## config.mk

```make
export PLATFORM = ihp-sg13g2
export DESIGN_NAME = soc_system_sysid_regs
export DESIGN_NICKNAME = d
export VERILOG_FILES = /design/src/rtl/soc_system_sysid_regs.sv
export SDC_FILE = /design/constraint.sdc
export NUM_CORES = 1
export LEC_CHECK = 0
export ABC_AREA = 1
export BUFFER_PORTS_ARGS = -buffer_cell sg13g2_buf_2
export CAP_MARGIN = 20
export CORE_MARGIN = 20
export CORE_UTILIZATION = 49
export CTS_BUF_LIST = sg13g2_buf_2 sg13g2_buf_4 sg13g2_buf_8
export DETAILED_ROUTE_END_ITERATION = 16
export GPL_ROUTABILITY_DRIVEN = 0
export PLACE_DENSITY = 0.8
export SETUP_SLACK_MARGIN = 0.05
export SYNTH_ARGS = -nofsm -noshare
export SYNTH_HDL_FRONTEND = slang
export SYNTH_SLANG_ARGS = --single-unit
```

## constraint.sdc

```tcl
create_clock -name clock -period 0.8 [get_ports clock]
set_clock_uncertainty 0.1 [all_clocks]
set_input_delay 0.08 -clock clock [delete_from_list [all_inputs] [get_ports clock]]
set_output_delay 0.08 -clock clock [all_outputs]
set_load 0.02 [all_outputs]
```

## src/rtl/soc_system_sysid_regs.sv

```systemverilog
// -----------------------------------------------------------------------------
// soc_system_sysid_regs
// System-ID / info slave for the HPS lightweight Avalon-MM bridge. Holds eight
// 32-bit words: build identity, clock frequency, a R/W scratch word and an
// optional 64-bit uptime counter with an atomic high-word snapshot.
//
// Build option: define SYSID_UPTIME_EN to include the uptime counter, its
// shadow, the wrap flag and the CONTROL word. Without it, addresses 5-7 read 0
// and ignore writes.
//
// Ports
//   clock          in   1   rising-edge clock
//   reset_n        in   1   asynchronous active-low reset
//   address        in   3   word address
//   read           in   1   read request (no waitrequest)
//   write          in   1   write request (no waitrequest)
//   writedata      in  32   write data
//   byteenable     in   4   write byte lanes (SCRATCH only)
//   readdata       out 32   read data, valid while readdatavalid=1
//   readdatavalid  out  1   one pulse per accepted read, READ_LATENCY later
//
// Map: 0 SYSID | 1 TIMESTAMP | 2 BUILD_VER | 3 CLK_FREQ_HZ | 4 SCRATCH |
//      5 UPTIME_LO | 6 UPTIME_HI_SNAP | 7 CONTROL {30'b0, wrap_flag, 1'b0}
// -----------------------------------------------------------------------------
module soc_system_sysid_regs #(
    parameter logic [31:0] SYSID        = 32'hACD51302,
    parameter logic [31:0] TIMESTAMP    = 32'h557474E0,
    parameter logic [31:0] BUILD_VER    = 32'h00010000,
    parameter logic [31:0] CLK_FREQ_HZ  = 32'd50000000,
    parameter int          READ_LATENCY = 1
) (
    input  logic        clock,
    input  logic        reset_n,
    input  logic [2:0]  address,
    input  logic        read,
    input  logic        write,
    input  logic [31:0] writedata,
    input  logic [3:0]  byteenable,
    output logic [31:0] readdata,
    output logic        readdatavalid
);

    generate
        if (READ_LATENCY < 1 || READ_LATENCY > 3) begin : g_bad_latency
            $error("soc_system_sysid_regs: READ_LATENCY must be in 1..3");
        end
    endgenerate

    // A read that collides with a write is dropped; the write wins.
    logic w_rd_accept;
    logic w_wr_scratch;
    assign w_rd_accept  = read & ~write;
    assign w_wr_scratch = write & (address == 3'd4);

    logic [31:0] r_scratch;

    always_ff @(posedge clock or negedge reset_n) begin
        if (!reset_n) begin
            r_scratch <= 32'd0;
        end else begin
            for (int i = 0; i < 4; i++) begin
                if (w_wr_scratch && byteenable[i]) begin
                    r_scratch[8*i +: 8] <= writedata[8*i +: 8];
                end
            end
        end
    end

    logic [31:0] w_uptime_lo;
    logic [31:0] w_uptime_hi;
    logic [31:0] w_control;

`ifdef SYSID_UPTIME_EN
    logic [63:0] r_uptime;
    logic [31:0] r_shadow;
    logic        r_wrap_flag;
    logic        w_ctl_wr;
    logic        w_cnt_clear;
    logic        w_flag_w1c;
    logic        w_cnt_wrap;

    assign w_ctl_wr    = write & (address == 3'd7);
    assign w_cnt_clear = w_ctl_wr & writedata[0];
    assign w_flag_w1c  = w_ctl_wr & writedata[1];
    assign w_cnt_wrap  = &r_uptime;

    always_ff @(posedge clock or negedge reset_n) begin
        if (!reset_n) begin
            r_uptime    <= 64'd0;
            r_shadow    <= 32'd0;
            r_wrap_flag <= 1'b0;
        end else begin
            if (w_cnt_clear) begin
                r_uptime <= 64'd0;
            end else begin
                r_uptime <= r_uptime + 64'd1;
            end
            // Snapshot the high word alongside a low-word read so the pair
            // is coherent even if the low word carries before HI is read.
            if (w_rd_accept && address == 3'd5) begin
                r_shadow <= r_uptime[63:32];
            end
            // A wrap beats a simultaneous W1C; a clear suppresses the wrap.
            if (w_cnt_wrap && !w_cnt_clear) begin
                r_wrap_flag <= 1'b1;
            end else if (w_flag_w1c) begin
                r_wrap_flag <= 1'b0;
            end
        end
    end

    assign w_uptime_lo = r_uptime[31:0];
    assign w_uptime_hi = r_shadow;
    assign w_control   = {30'd0, r_wrap_flag, 1'b0};
`else
    assign w_uptime_lo = 32'd0;
    assign w_uptime_hi = 32'd0;
    assign w_control   = 32'd0;
`endif

    logic [31:0] w_rd_data;

    always_comb begin
        w_rd_data = 32'd0;
        case (address)
            3'd0:    w_rd_data = SYSID;
            3'd1:    w_rd_data = TIMESTAMP;
            3'd2:    w_rd_data = BUILD_VER;
            3'd3:    w_rd_data = CLK_FREQ_HZ;
            3'd4:    w_rd_data = r_scratch;
            3'd5:    w_rd_data = w_uptime_lo;
            3'd6:    w_rd_data = w_uptime_hi;
            3'd7:    w_rd_data = w_control;
            default: w_rd_data = 32'd0;
        endcase
    end

    // Fixed-depth read pipeline: data is captured at accept time so that a
    // same-cycle register update never leaks into the returned value.
    logic [READ_LATENCY-1:0] r_pipe_vld;
    logic [31:0]             r_pipe_dat [READ_LATENCY];

    always_ff @(posedge clock or negedge reset_n) begin
        if (!reset_n) begin
            r_pipe_vld <= '0;
            for (int i = 0; i < READ_LATENCY; i++) begin
                r_pipe_dat[i] <= 32'd0;
            end
        end else begin
            r_pipe_vld[0] <= w_rd_accept;
            r_pipe_dat[0] <= w_rd_data;
            for (int i = 1; i < READ_LATENCY; i++) begin
                r_pipe_vld[i] <= r_pipe_vld[i-1];
                r_pipe_dat[i] <= r_pipe_dat[i-1];
            end
        end
    end

    assign readdata      = r_pipe_dat[READ_LATENCY-1];
    assign readdatavalid = r_pipe_vld[READ_LATENCY-1];

endmodule

```

==> impl_metrics.tcl, run 1 <==
set metrics [dict create \
    outcome "finished with violations" \
    violations "fanout limit, setup timing" \
    drive_above_1_share 0.366 \
    grt_usage 0.0924 \
    synth-seq-cells 65 \
    drt-initial-drc-count 197 \
    dr_wl_metal4_um 979 \
    globalRoute.totalOverflow 0 \
    fin_nets 454 \
    taps 0 \
    worstSetupStartpointType "input port" \
    first_pass_iters 4 \
    grt_max_degree 17 \
    drt-metal2-wl_um 7360 \
    synth.avg_cell_area_um2 19.6 \
    setup_ws_ps -11.2 \
    antenna_cells 0 \
    fin_cells 424 \
    cts.htree.levels 4 \
    placed_area_um2 5950 \
    crit_path_max_incr_delay_ps 380 \
    ys_seq_area_frac 0.650 \
    start_util 0.519 \
    max_freq_mhz 1230 \
    num_io_pins 76 \
    muxShareOfSynthArea 0 \
    antenna_found_initial 0 \
    final_area_um2 7640 \
    path_max_fanout 8 \
    synth_cells 250 \
    drv_fanout 1 \
    syn_area_um2 4900 \
    fillCellCount 304 \
    maxSlewViolCount 0 \
    place_inst 351 \
    power.total_mw 8.73 \
    hold_viol_final 0 \
    hpwlAfterDp_um 7850 \
    cellLeakagePower_nw 210 \
    path_class "input port to flip-flop" \
    worst_ep_arrival_time_ps 930 \
    maxCapViolCount 0 \
    detail-route-antenna-nets 0 \
    rsz0062_at_grt "true" \
    r2r_slack_ps 140 \
    synthDistinctLibCells 17 \
    synthToLayoutAreaGrowth_pct 55.9 \
    fp.dieH_um 140 \
    synth_compound_area_frac 0.0548 \
    viasPerCell 6.16 \
    relSlewSlack 0.888 \
    wl_metal3_um 4630 \
    hp-class "input port to flip-flop" \
    setup_violations 2 \
    cts-buffers-inserted 17 \
    row_count 25 \
    portBuffers 75 \
    worst_slew_pin_slew_ps 282 \
    core_um2 9430 \
    p_per_area_nw_per_um2 1140 \
    ys_warn_count 1 \
    critPathSlowestCell "dlygate4sd3_1" \
    grt_pass1_wl_um 19400 \
    drc 0 \
    cp_data_required_time_ps 920 \
    cts_max_path_buffers 2 \
    timing.final.crit_share 1.01 \
    final_common_cell "nand2_1" \
    cts_setup_buffers 0 \
    layout_common_cells "nand2_1 (65), buf_8 (64), buf_2 (45)" \
    dieWidth_um 140 \
    synth_comb_area_leader "simple AND/OR/NAND/NOR gates" \
    drt-total-wl_um 13000 \
    grt_pass1_vias 2588 \
    cts-root-buf "buf_4" \
    synthXorXnorAreaFrac 0 \
    die_area_um2 19600 \
    crit_path_cell_trace "buf_2 -> dlygate4sd3_1 -> buf_1 -> nand4_1 -> nand2_1" \
    routed.top_layer "Metal5" \
    wl_per_cell_um 30.6 \
    via_count 2610 \
    yosys.area_share.simple 0.201 \
    final.setup.tns_ps -12.9 \
    clkSinkCount 65 \
    worstSetupEndpointType "flip-flop" \
    cts_tree "built" \
    clkLatencyLatePin_ps 340 \
    syn_nets 293 \
    fin_crit_ps 811 \
    path_clk_slew_ps 30 \
    peakVddDrop_mv 12.9 \
]
==> synthesized netlist by cell type <==
cell	instances	share of area
o21ai_1	17	0.031
a21oi_1	7	0.013
nor2_2	1	0.0022
a21o_1	4	0.010
nor2b_1	6	0.011
nor3_2	1	0.0033
inv_4	1	0.0022
inv_1	23	0.026
buf_16	3	0.028
inv_8	1	0.0037
dfrbpq_1	65	0.65
nor2b_2	1	0.0026
nand4_1	36	0.080
buf_4	1	0.0030
buf_8	2	0.0096
nand2_1	69	0.10
buf_2	12	0.022
==> registers in the layout, summed over array words and instances (netlist names) <==
name	flops
r_scratch	32
readdata	32
readdatavalid	1
==> path summary, 6_finish.rpt <==
path / startpoint / endpoint / depth (start not counted)
worst min register to register: r_scratch[2] / readdata[2] / 1
min in group asynchronous: reset_n / readdata[0] / 2
worst max-delay path: byteenable[2] / r_scratch[18] / 5
worst max register to register: r_scratch[23] / readdata[23] / 2
worst min-delay path: address[0] / r_scratch[16] / 5
max in group asynchronous: reset_n / r_scratch[24] / 4
==> per-stage QoR <==
step	worst slack, ps	hold slack [ps]	util
6_report	-11.2	5.99	0.810
5_1_grt	-28.3	5.67	0.810
4_1_cts	-6.93	-25.9	0.799
3_5_place_dp	-113	139	0.631
3_3_place_gp	-63.7	135	0.631
2_1_floorplan	80.8	32.7	-
==> worst max-delay path: cells and delay by family <==
family	cells	cell delay [ps]
buffers and inverters	3	620
AND/OR/NAND/NOR	2	230
==> power by group <==
group          internal, mW  switching [mW]
clock                  1.56           0.988
sequential             4.95           0.165
combinational         0.600           0.466
==> repair_timing <==
action / CTS / global route
gates resized for setup: 40 / 27
hold endpoints to repair: 41 / 5
hold buffers: 39 / 3
pin swaps: 0 / 3
setup endpoints to repair: 33 / 49
==> cell type report <==
class / instances / area (um^2) / share of cell area
Clock buffer: 17 / 392 / 0.0513
Multi-Input combinational cell: 142 / 1270 / 0.166
Clock inverter: 15 / 81.6 / 0.0107
Timing Repair Buffer: 160 / 2510 / 0.329
Sequential cell: 65 / 3230 / 0.423
Inverter: 25 / 154 / 0.0202
==> cell families after synthesis <==
kind of cell	count (synthesis)
compound gates	28
buf+inv	43
flops	65
simple gates	114
==> routing by layer <==
layer   track usage  vias up
Metal5            0        -
Metal4      0.00310        4
Metal3        0.115      151
Metal2        0.272     1229
Metal1            -     1226
No activity file was read; power rests on OpenSTA's default activity.
==> run 2: changes to the inputs <==
--- a/config.mk
+++ b/config.mk
@@ -14,6 +14,7 @@
 export DETAILED_ROUTE_END_ITERATION = 16
 export GPL_ROUTABILITY_DRIVEN = 0
 export PLACE_DENSITY = 0.8
+export RECOVER_POWER = 50
 export SETUP_SLACK_MARGIN = 0.05
 export SYNTH_ARGS = -nofsm -noshare
 export SYNTH_HDL_FRONTEND = slang
==> run 2 against run 1 <==
Effect of this change:
- the run still ends with fanout limit, setup timing unresolved
- sequential power is essentially flat
- count of clock-buffer cells in the layout unchanged
- final cell count did not move
- sequential share of layout area is 0.67 points higher
- combinational power about the same
- non-clock buffer count unchanged
- cell area shrank 1.6%
- highest routed layer is now Metal4
==> impl_metrics.tcl, run 2 (synthesis results as in run 1) <==
set metrics [dict create \
    viasPerCell 6.17 \
    p_int_mw 7.09 \
    maxCapViolCount 0 \
    violations "fanout limit, setup timing" \
    num_io_pins 76 \
    fin_nets 454 \
    dieWidth_um 140 \
    power.total_mw 8.70 \
    worst_slew_pin_slew_ps 276 \
    switchingPower_mw 1.61 \
    grt_pass1_vias 2588 \
    cts_tree "built" \
    rr_endpoint "readdata[23]" \
    path_clk_slew_ps 30 \
    cp_top_family "buffers and inverters" \
    antenna_found_initial 0 \
    worstSetupEndpointType "flip-flop" \
    grt_busiest_layer "Metal2" \
    grt_max_degree 17 \
    timing.rr.start "r_scratch[23]" \
    antenna_cells 0 \
    relSlewSlack 0.890 \
    fin_crit_ps 806 \
    cts_max_path_buffers 2 \
    multi_input_area_um2 1270 \
    path_max_fanout 8 \
    drv_fanout 1 \
    r2r_slack_ps 130 \
    grt_usage 0.0924 \
    p_clk_frac 0.293 \
    clkLatencyLatePin_ps 340 \
    start_util 0.519 \
    cts-root-buf "buf_4" \
    timing.final.crit_share 1.01 \
    taps 0 \
    setup_ws_ps -5.96 \
    grtUsagemetal2 0.272 \
    die_area_um2 19600 \
    crit_path_cell_trace "buf_2 -> dlygate4sd3_1 -> buf_1 -> nand4_1 -> nand2_1" \
    finalCoreUtilization 0.797 \
    crit_path_end "r_scratch[18]" \
    worstSetupStartpointType "input port" \
    drc 0 \
    use_metal3 0.115 \
    core_um2 9430 \
    portBuffers 75 \
    via_count 2615 \
    switching_share 0.185 \
    final_common_cell "nand2_1" \
    clkSinkCount 65 \
    drt-initial-drc-count 262 \
    critical_path_depth 5 \
    cp_data_required_time_ps 920 \
    setup_violations 2 \
    max_freq_mhz 1240 \
    maxSlewViolCount 0 \
    peakVddDrop_mv 14.7 \
    fillCellCount 321 \
    final.setup.tns_ps -9.37 \
    cellLeakagePower_nw 213 \
    outcome "finished with violations" \
    first_pass_iters 4 \
    p_seq_frac 0.588 \
    place_ws_ps -113 \
    crit_path_start "byteenable[2]" \
    rsz0062_at_grt "true" \
    synthToLayoutAreaGrowth_pct 53.4 \
    comb_power_share 0.119 \
    path_buf_inv 3 \
    worst_ep_arrival_time_ps 930 \
    crit_path_max_incr_delay_ps 380 \
    detail-route-antenna-nets 0 \
    path_class "input port to flip-flop" \
    drt-total-wl_um 12900 \
    cts.htree.levels 4 \
    hpwlAfterDp_um 7850 \
    critPathSlowestCell "dlygate4sd3_1" \
    p_per_area_nw_per_um2 1160 \
    row_count 25 \
    grt_use_metal4 0.00310 \
    r2r_cells 2 \
    grt_pass1_wl_um 19400 \
    wl_per_cell_um 30.5 \
    drive_above_1_share 0.351 \
    layout_common_cells "nand2_1 (65), buf_8 (58), buf_2 (49)" \
    cts-buffers-inserted 17 \
    hp-class "input port to flip-flop" \
    fp.dieH_um 140 \
    globalRoute.totalOverflow 0 \
    hold_viol_final 0 \
    seq_area_um2 3230 \
]
==> run 2: cell count changes in the layout (fill, tap and decap cells not counted) <==
cell	change
buf_1	+6
buf_4	-4
buf_2	+4
buf_8	-6
==> run 2: final cells by class <==
type | count | share of cell area
inverters | 25 | 0.0205
clock inverters | 15 | 0.0109
repair buffers | 160 | 0.318
multi-input cells | 142 | 0.169
clock buffers | 17 | 0.0521
flip-flops and latches | 65 | 0.429
==> run 2: through the flow <==
stage | area [um^2] | std cells | hold WS, ps
6_report | 7520 | 424 | 7.54
5_1_grt | 7520 | 424 | 5.91
4_1_cts | 7540 | 422 | -25.9
3_5_place_dp | 5950 | 351 | 139
3_3_place_gp | 5950 | 351 | 135
2_1_floorplan | 4900 | 250 | 32.7
==> run 2: power by group through the flow <==
stage,Sequential [mW],Clock [mW],Combinational (mW)
after floorplan,5.11,0,0.342
after global placement,5.08,0,0.718
after detailed placement,5.09,0,0.748
after CTS,5.08,2.55,1.00
after global routing,5.14,2.70,1.11
final,5.11,2.55,1.04
==> run 2: what timing repair did <==
item	4_1_cts	5_1_grt
resized for setup	40	27
endpoints found under the hold margin	41	5
gates cloned	0	0
setup buffers	0	0
setup endpoints to repair	33	49
hold buffers	39	3
pin swaps	0	3
==> run 2: metal layers <==
layer | wire length (um) | vias up
Metal2 | 7300 | 1243
Metal1 | - | 1224
Metal5 | 0 | -
Metal4 | 1030 | 0
Metal3 | 4610 | 148
==> run 2: worst reg2reg max path, stage delays in order, from the launching register on <==
cell	delay, ps
dfrbpq_1	200
o21ai_1	150
nand2_1	90
==> run 2: worst min path at each step <==
stage	from	end	slack (ps)	cells past startpoint
floorplan	address[0]	readdata[16]	30	1
global placement	read	readdatavalid	130	2
detailed placement	read	readdatavalid	140	2
CTS	byteenable[3]	r_scratch[24]	-30	4
global route	write	r_scratch[10]	6	4
finish	byteenable[3]	r_scratch[24]	8	4
==> run 3: changes to the inputs <==
--- a/config.mk
+++ b/config.mk
@@ -8,13 +8,13 @@
 export ABC_AREA = 1
 export BUFFER_PORTS_ARGS = -buffer_cell sg13g2_buf_2
 export CAP_MARGIN = 20
-export CORE_MARGIN = 20
+export CORE_MARGIN = 35
 export CORE_UTILIZATION = 49
 export CTS_BUF_LIST = sg13g2_buf_2 sg13g2_buf_4 sg13g2_buf_8
 export DETAILED_ROUTE_END_ITERATION = 16
 export GPL_ROUTABILITY_DRIVEN = 0
 export PLACE_DENSITY = 0.8
-export RECOVER_POWER = 50
+export RECOVER_POWER = 100
 export SETUP_SLACK_MARGIN = 0.05
 export SYNTH_ARGS = -nofsm -noshare
 export SYNTH_HDL_FRONTEND = slang
==> run 3 against run 2 <==
Effect of this change:
- sequential power hardly changed
- highest routed layer unchanged
- register-to-register slack better by 50 ps
- clock power about the same
- combinational power hardly changed
- wire length grew 2.1%
- the run ends with hold timing, fanout limit, setup timing unresolved
- sequential cell count unchanged
- via count is 4.6% lower
==> impl_metrics.tcl, run 3 (synthesis results as in run 1) <==
set metrics [dict create \
    outcome "finished with violations" \
    violations "hold timing, fanout limit, setup timing" \
    setup_violations 18 \
    via_count 2496 \
    fin_crit_ps 814 \
    synthToLayoutAreaGrowth_pct 53.0 \
    path_clk_slew_ps 30 \
    relSlewSlack 0.913 \
    taps 0 \
    p_per_area_nw_per_um2 1160 \
    cts_tree "built" \
    grt_pass1_wl_um 19000 \
    num_io_pins 76 \
    grt_usage 0.0617 \
    die_area_um2 28900 \
    start_util 0.519 \
    grt_pass1_vias 2482 \
    cp_data_required_time_ps 880 \
    dieWidth_um 170 \
    worstSetupEndpointType "asynchronous set/reset pin" \
    grt_max_degree 17 \
    finalCoreUtilization 0.795 \
    cts-buffers-inserted 17 \
    drt-initial-drc-count 205 \
    first_pass_iters 4 \
    worst_ep_arrival_time_ps 900 \
    row_count 25 \
    fin_hold_ws_ps -14.3 \
    comb_power_share 0.117 \
    rsz0062_at_grt "true" \
    timing.final.crit_share 1.02 \
    multi_input_area_um2 1240 \
    cts.htree.levels 4 \
    antenna_found_initial 0 \
    clkLatencyLatePin_ps 330 \
    cts_max_path_buffers 2 \
    fp.dieH_um 170 \
    core_um2 9430 \
    setup_ws_ps -14.5 \
    cts_hold_buf 43 \
    globalRoute.totalOverflow 0 \
    final_common_cell "nand2_1" \
    clkSinkCount 65 \
    drt-total-wl_um 13200 \
    switching_share 0.185 \
    hp-class "input port to flip-flop" \
    maxSlewViolCount 0 \
    hold_viol_final 6 \
    detail-route-antenna-nets 0 \
    hpwlAfterDp_um 8610 \
    p_clk_frac 0.296 \
    portBuffers 75 \
    drive_above_1_share 0.306 \
    seq_area_um2 3220 \
    maxCapViolCount 0 \
    peakVddDrop_mv 11.2 \
    cts-root-buf "buf_4" \
    viasPerCell 5.78 \
    layout_common_cells "nand2_1 (69), buf_8 (58), dfrbpq_1 (44)" \
    wl_per_cell_um 30.6 \
    cellLeakagePower_nw 210 \
    path_max_fanout 8 \
    fin_nets 462 \
    switchingPower_mw 1.61 \
    worst_slew_pin_slew_ps 218 \
    final_area_um2 7500 \
    p_int_mw 7.08 \
    path_class "input port to asynchronous set/reset pin" \
    p_seq_frac 0.587 \
    placed_area_um2 5880 \
    drv_fanout 1 \
    worstSetupStartpointType "input port" \
    fillCellCount 324 \
    max_freq_mhz 1230 \
    drc 0 \
    antenna_cells 0 \
]
## run 3: final cells by class
type	count	area share
flip-flops and latches	65	0.430
repair buffers	168	0.322
multi-input cells	142	0.166
clock buffers	17	0.0523
inverters	25	0.0191
clock inverters	15	0.0109
## run 3: path summary, 6_finish.rpt
kind                               start       endpoint  slack (ps)  depth (start not counted)
setup / recovery                 reset_n  r_scratch[11]         -10                          4
hold / removal                     write  r_scratch[19]         -10                          4
hold reg to reg             r_scratch[3]    readdata[3]         180                          1
min in group asynchronous        reset_n   r_scratch[6]         340                          2
setup reg to reg           r_scratch[23]   readdata[23]         180                          2
max in group clock         byteenable[3]  r_scratch[28]         -10                          6
## run 3: per-layer routing
layer | routed length [um] | GRT usage | vias to the layer above
Metal1 | - | - | 1241
Metal5 | 0 | 0 | -
Metal4 | 994 | 0.00492 | 0
Metal3 | 4740 | 0.0780 | 114
Metal2 | 7470 | 0.175 | 1141
## run 3: worst max-delay path, cell delays in order
cell	delay [ps]
dlygate4sd3_1	350
buf_1	190
buf_8	150
buf_1	130
## run 3: repair_timing
action | CTS | global route
pin swaps | 0 | 5
setup buffers | 0 | 3
resized for setup | 41 | 21
setup endpoints to repair | 33 | 42
cloned | 0 | 0
endpoints found under the hold margin | 49 | 6
## run 3: power by group through the flow
| stage | combinational (mW) | clock (mW) | sequential [mW] |
|---|---|---|---|
| floorplan | 0.342 | 0 | 5.11 |
| global placement | 0.712 | 0 | 5.07 |
| detailed placement | 0.732 | 0 | 5.09 |
| CTS | 0.997 | 2.55 | 5.07 |
| global route | 1.10 | 2.75 | 5.12 |
| finish | 1.01 | 2.57 | 5.10 |
## run 3: stage by stage
step | setup slack (ps) | TNS (ps) | power (mW) | instances
6_report | -14.5 | -186 | 8.68 | 432
5_1_grt | -44.1 | -1010 | 8.97 | 432
4_1_cts | -5.23 | -8.99 | 8.62 | 429
3_5_place_dp | -111 | -3140 | 5.82 | 354
3_3_place_gp | -89.6 | -2170 | 5.79 | 354
2_1_floorplan | 80.8 | 0 | 5.45 | 250
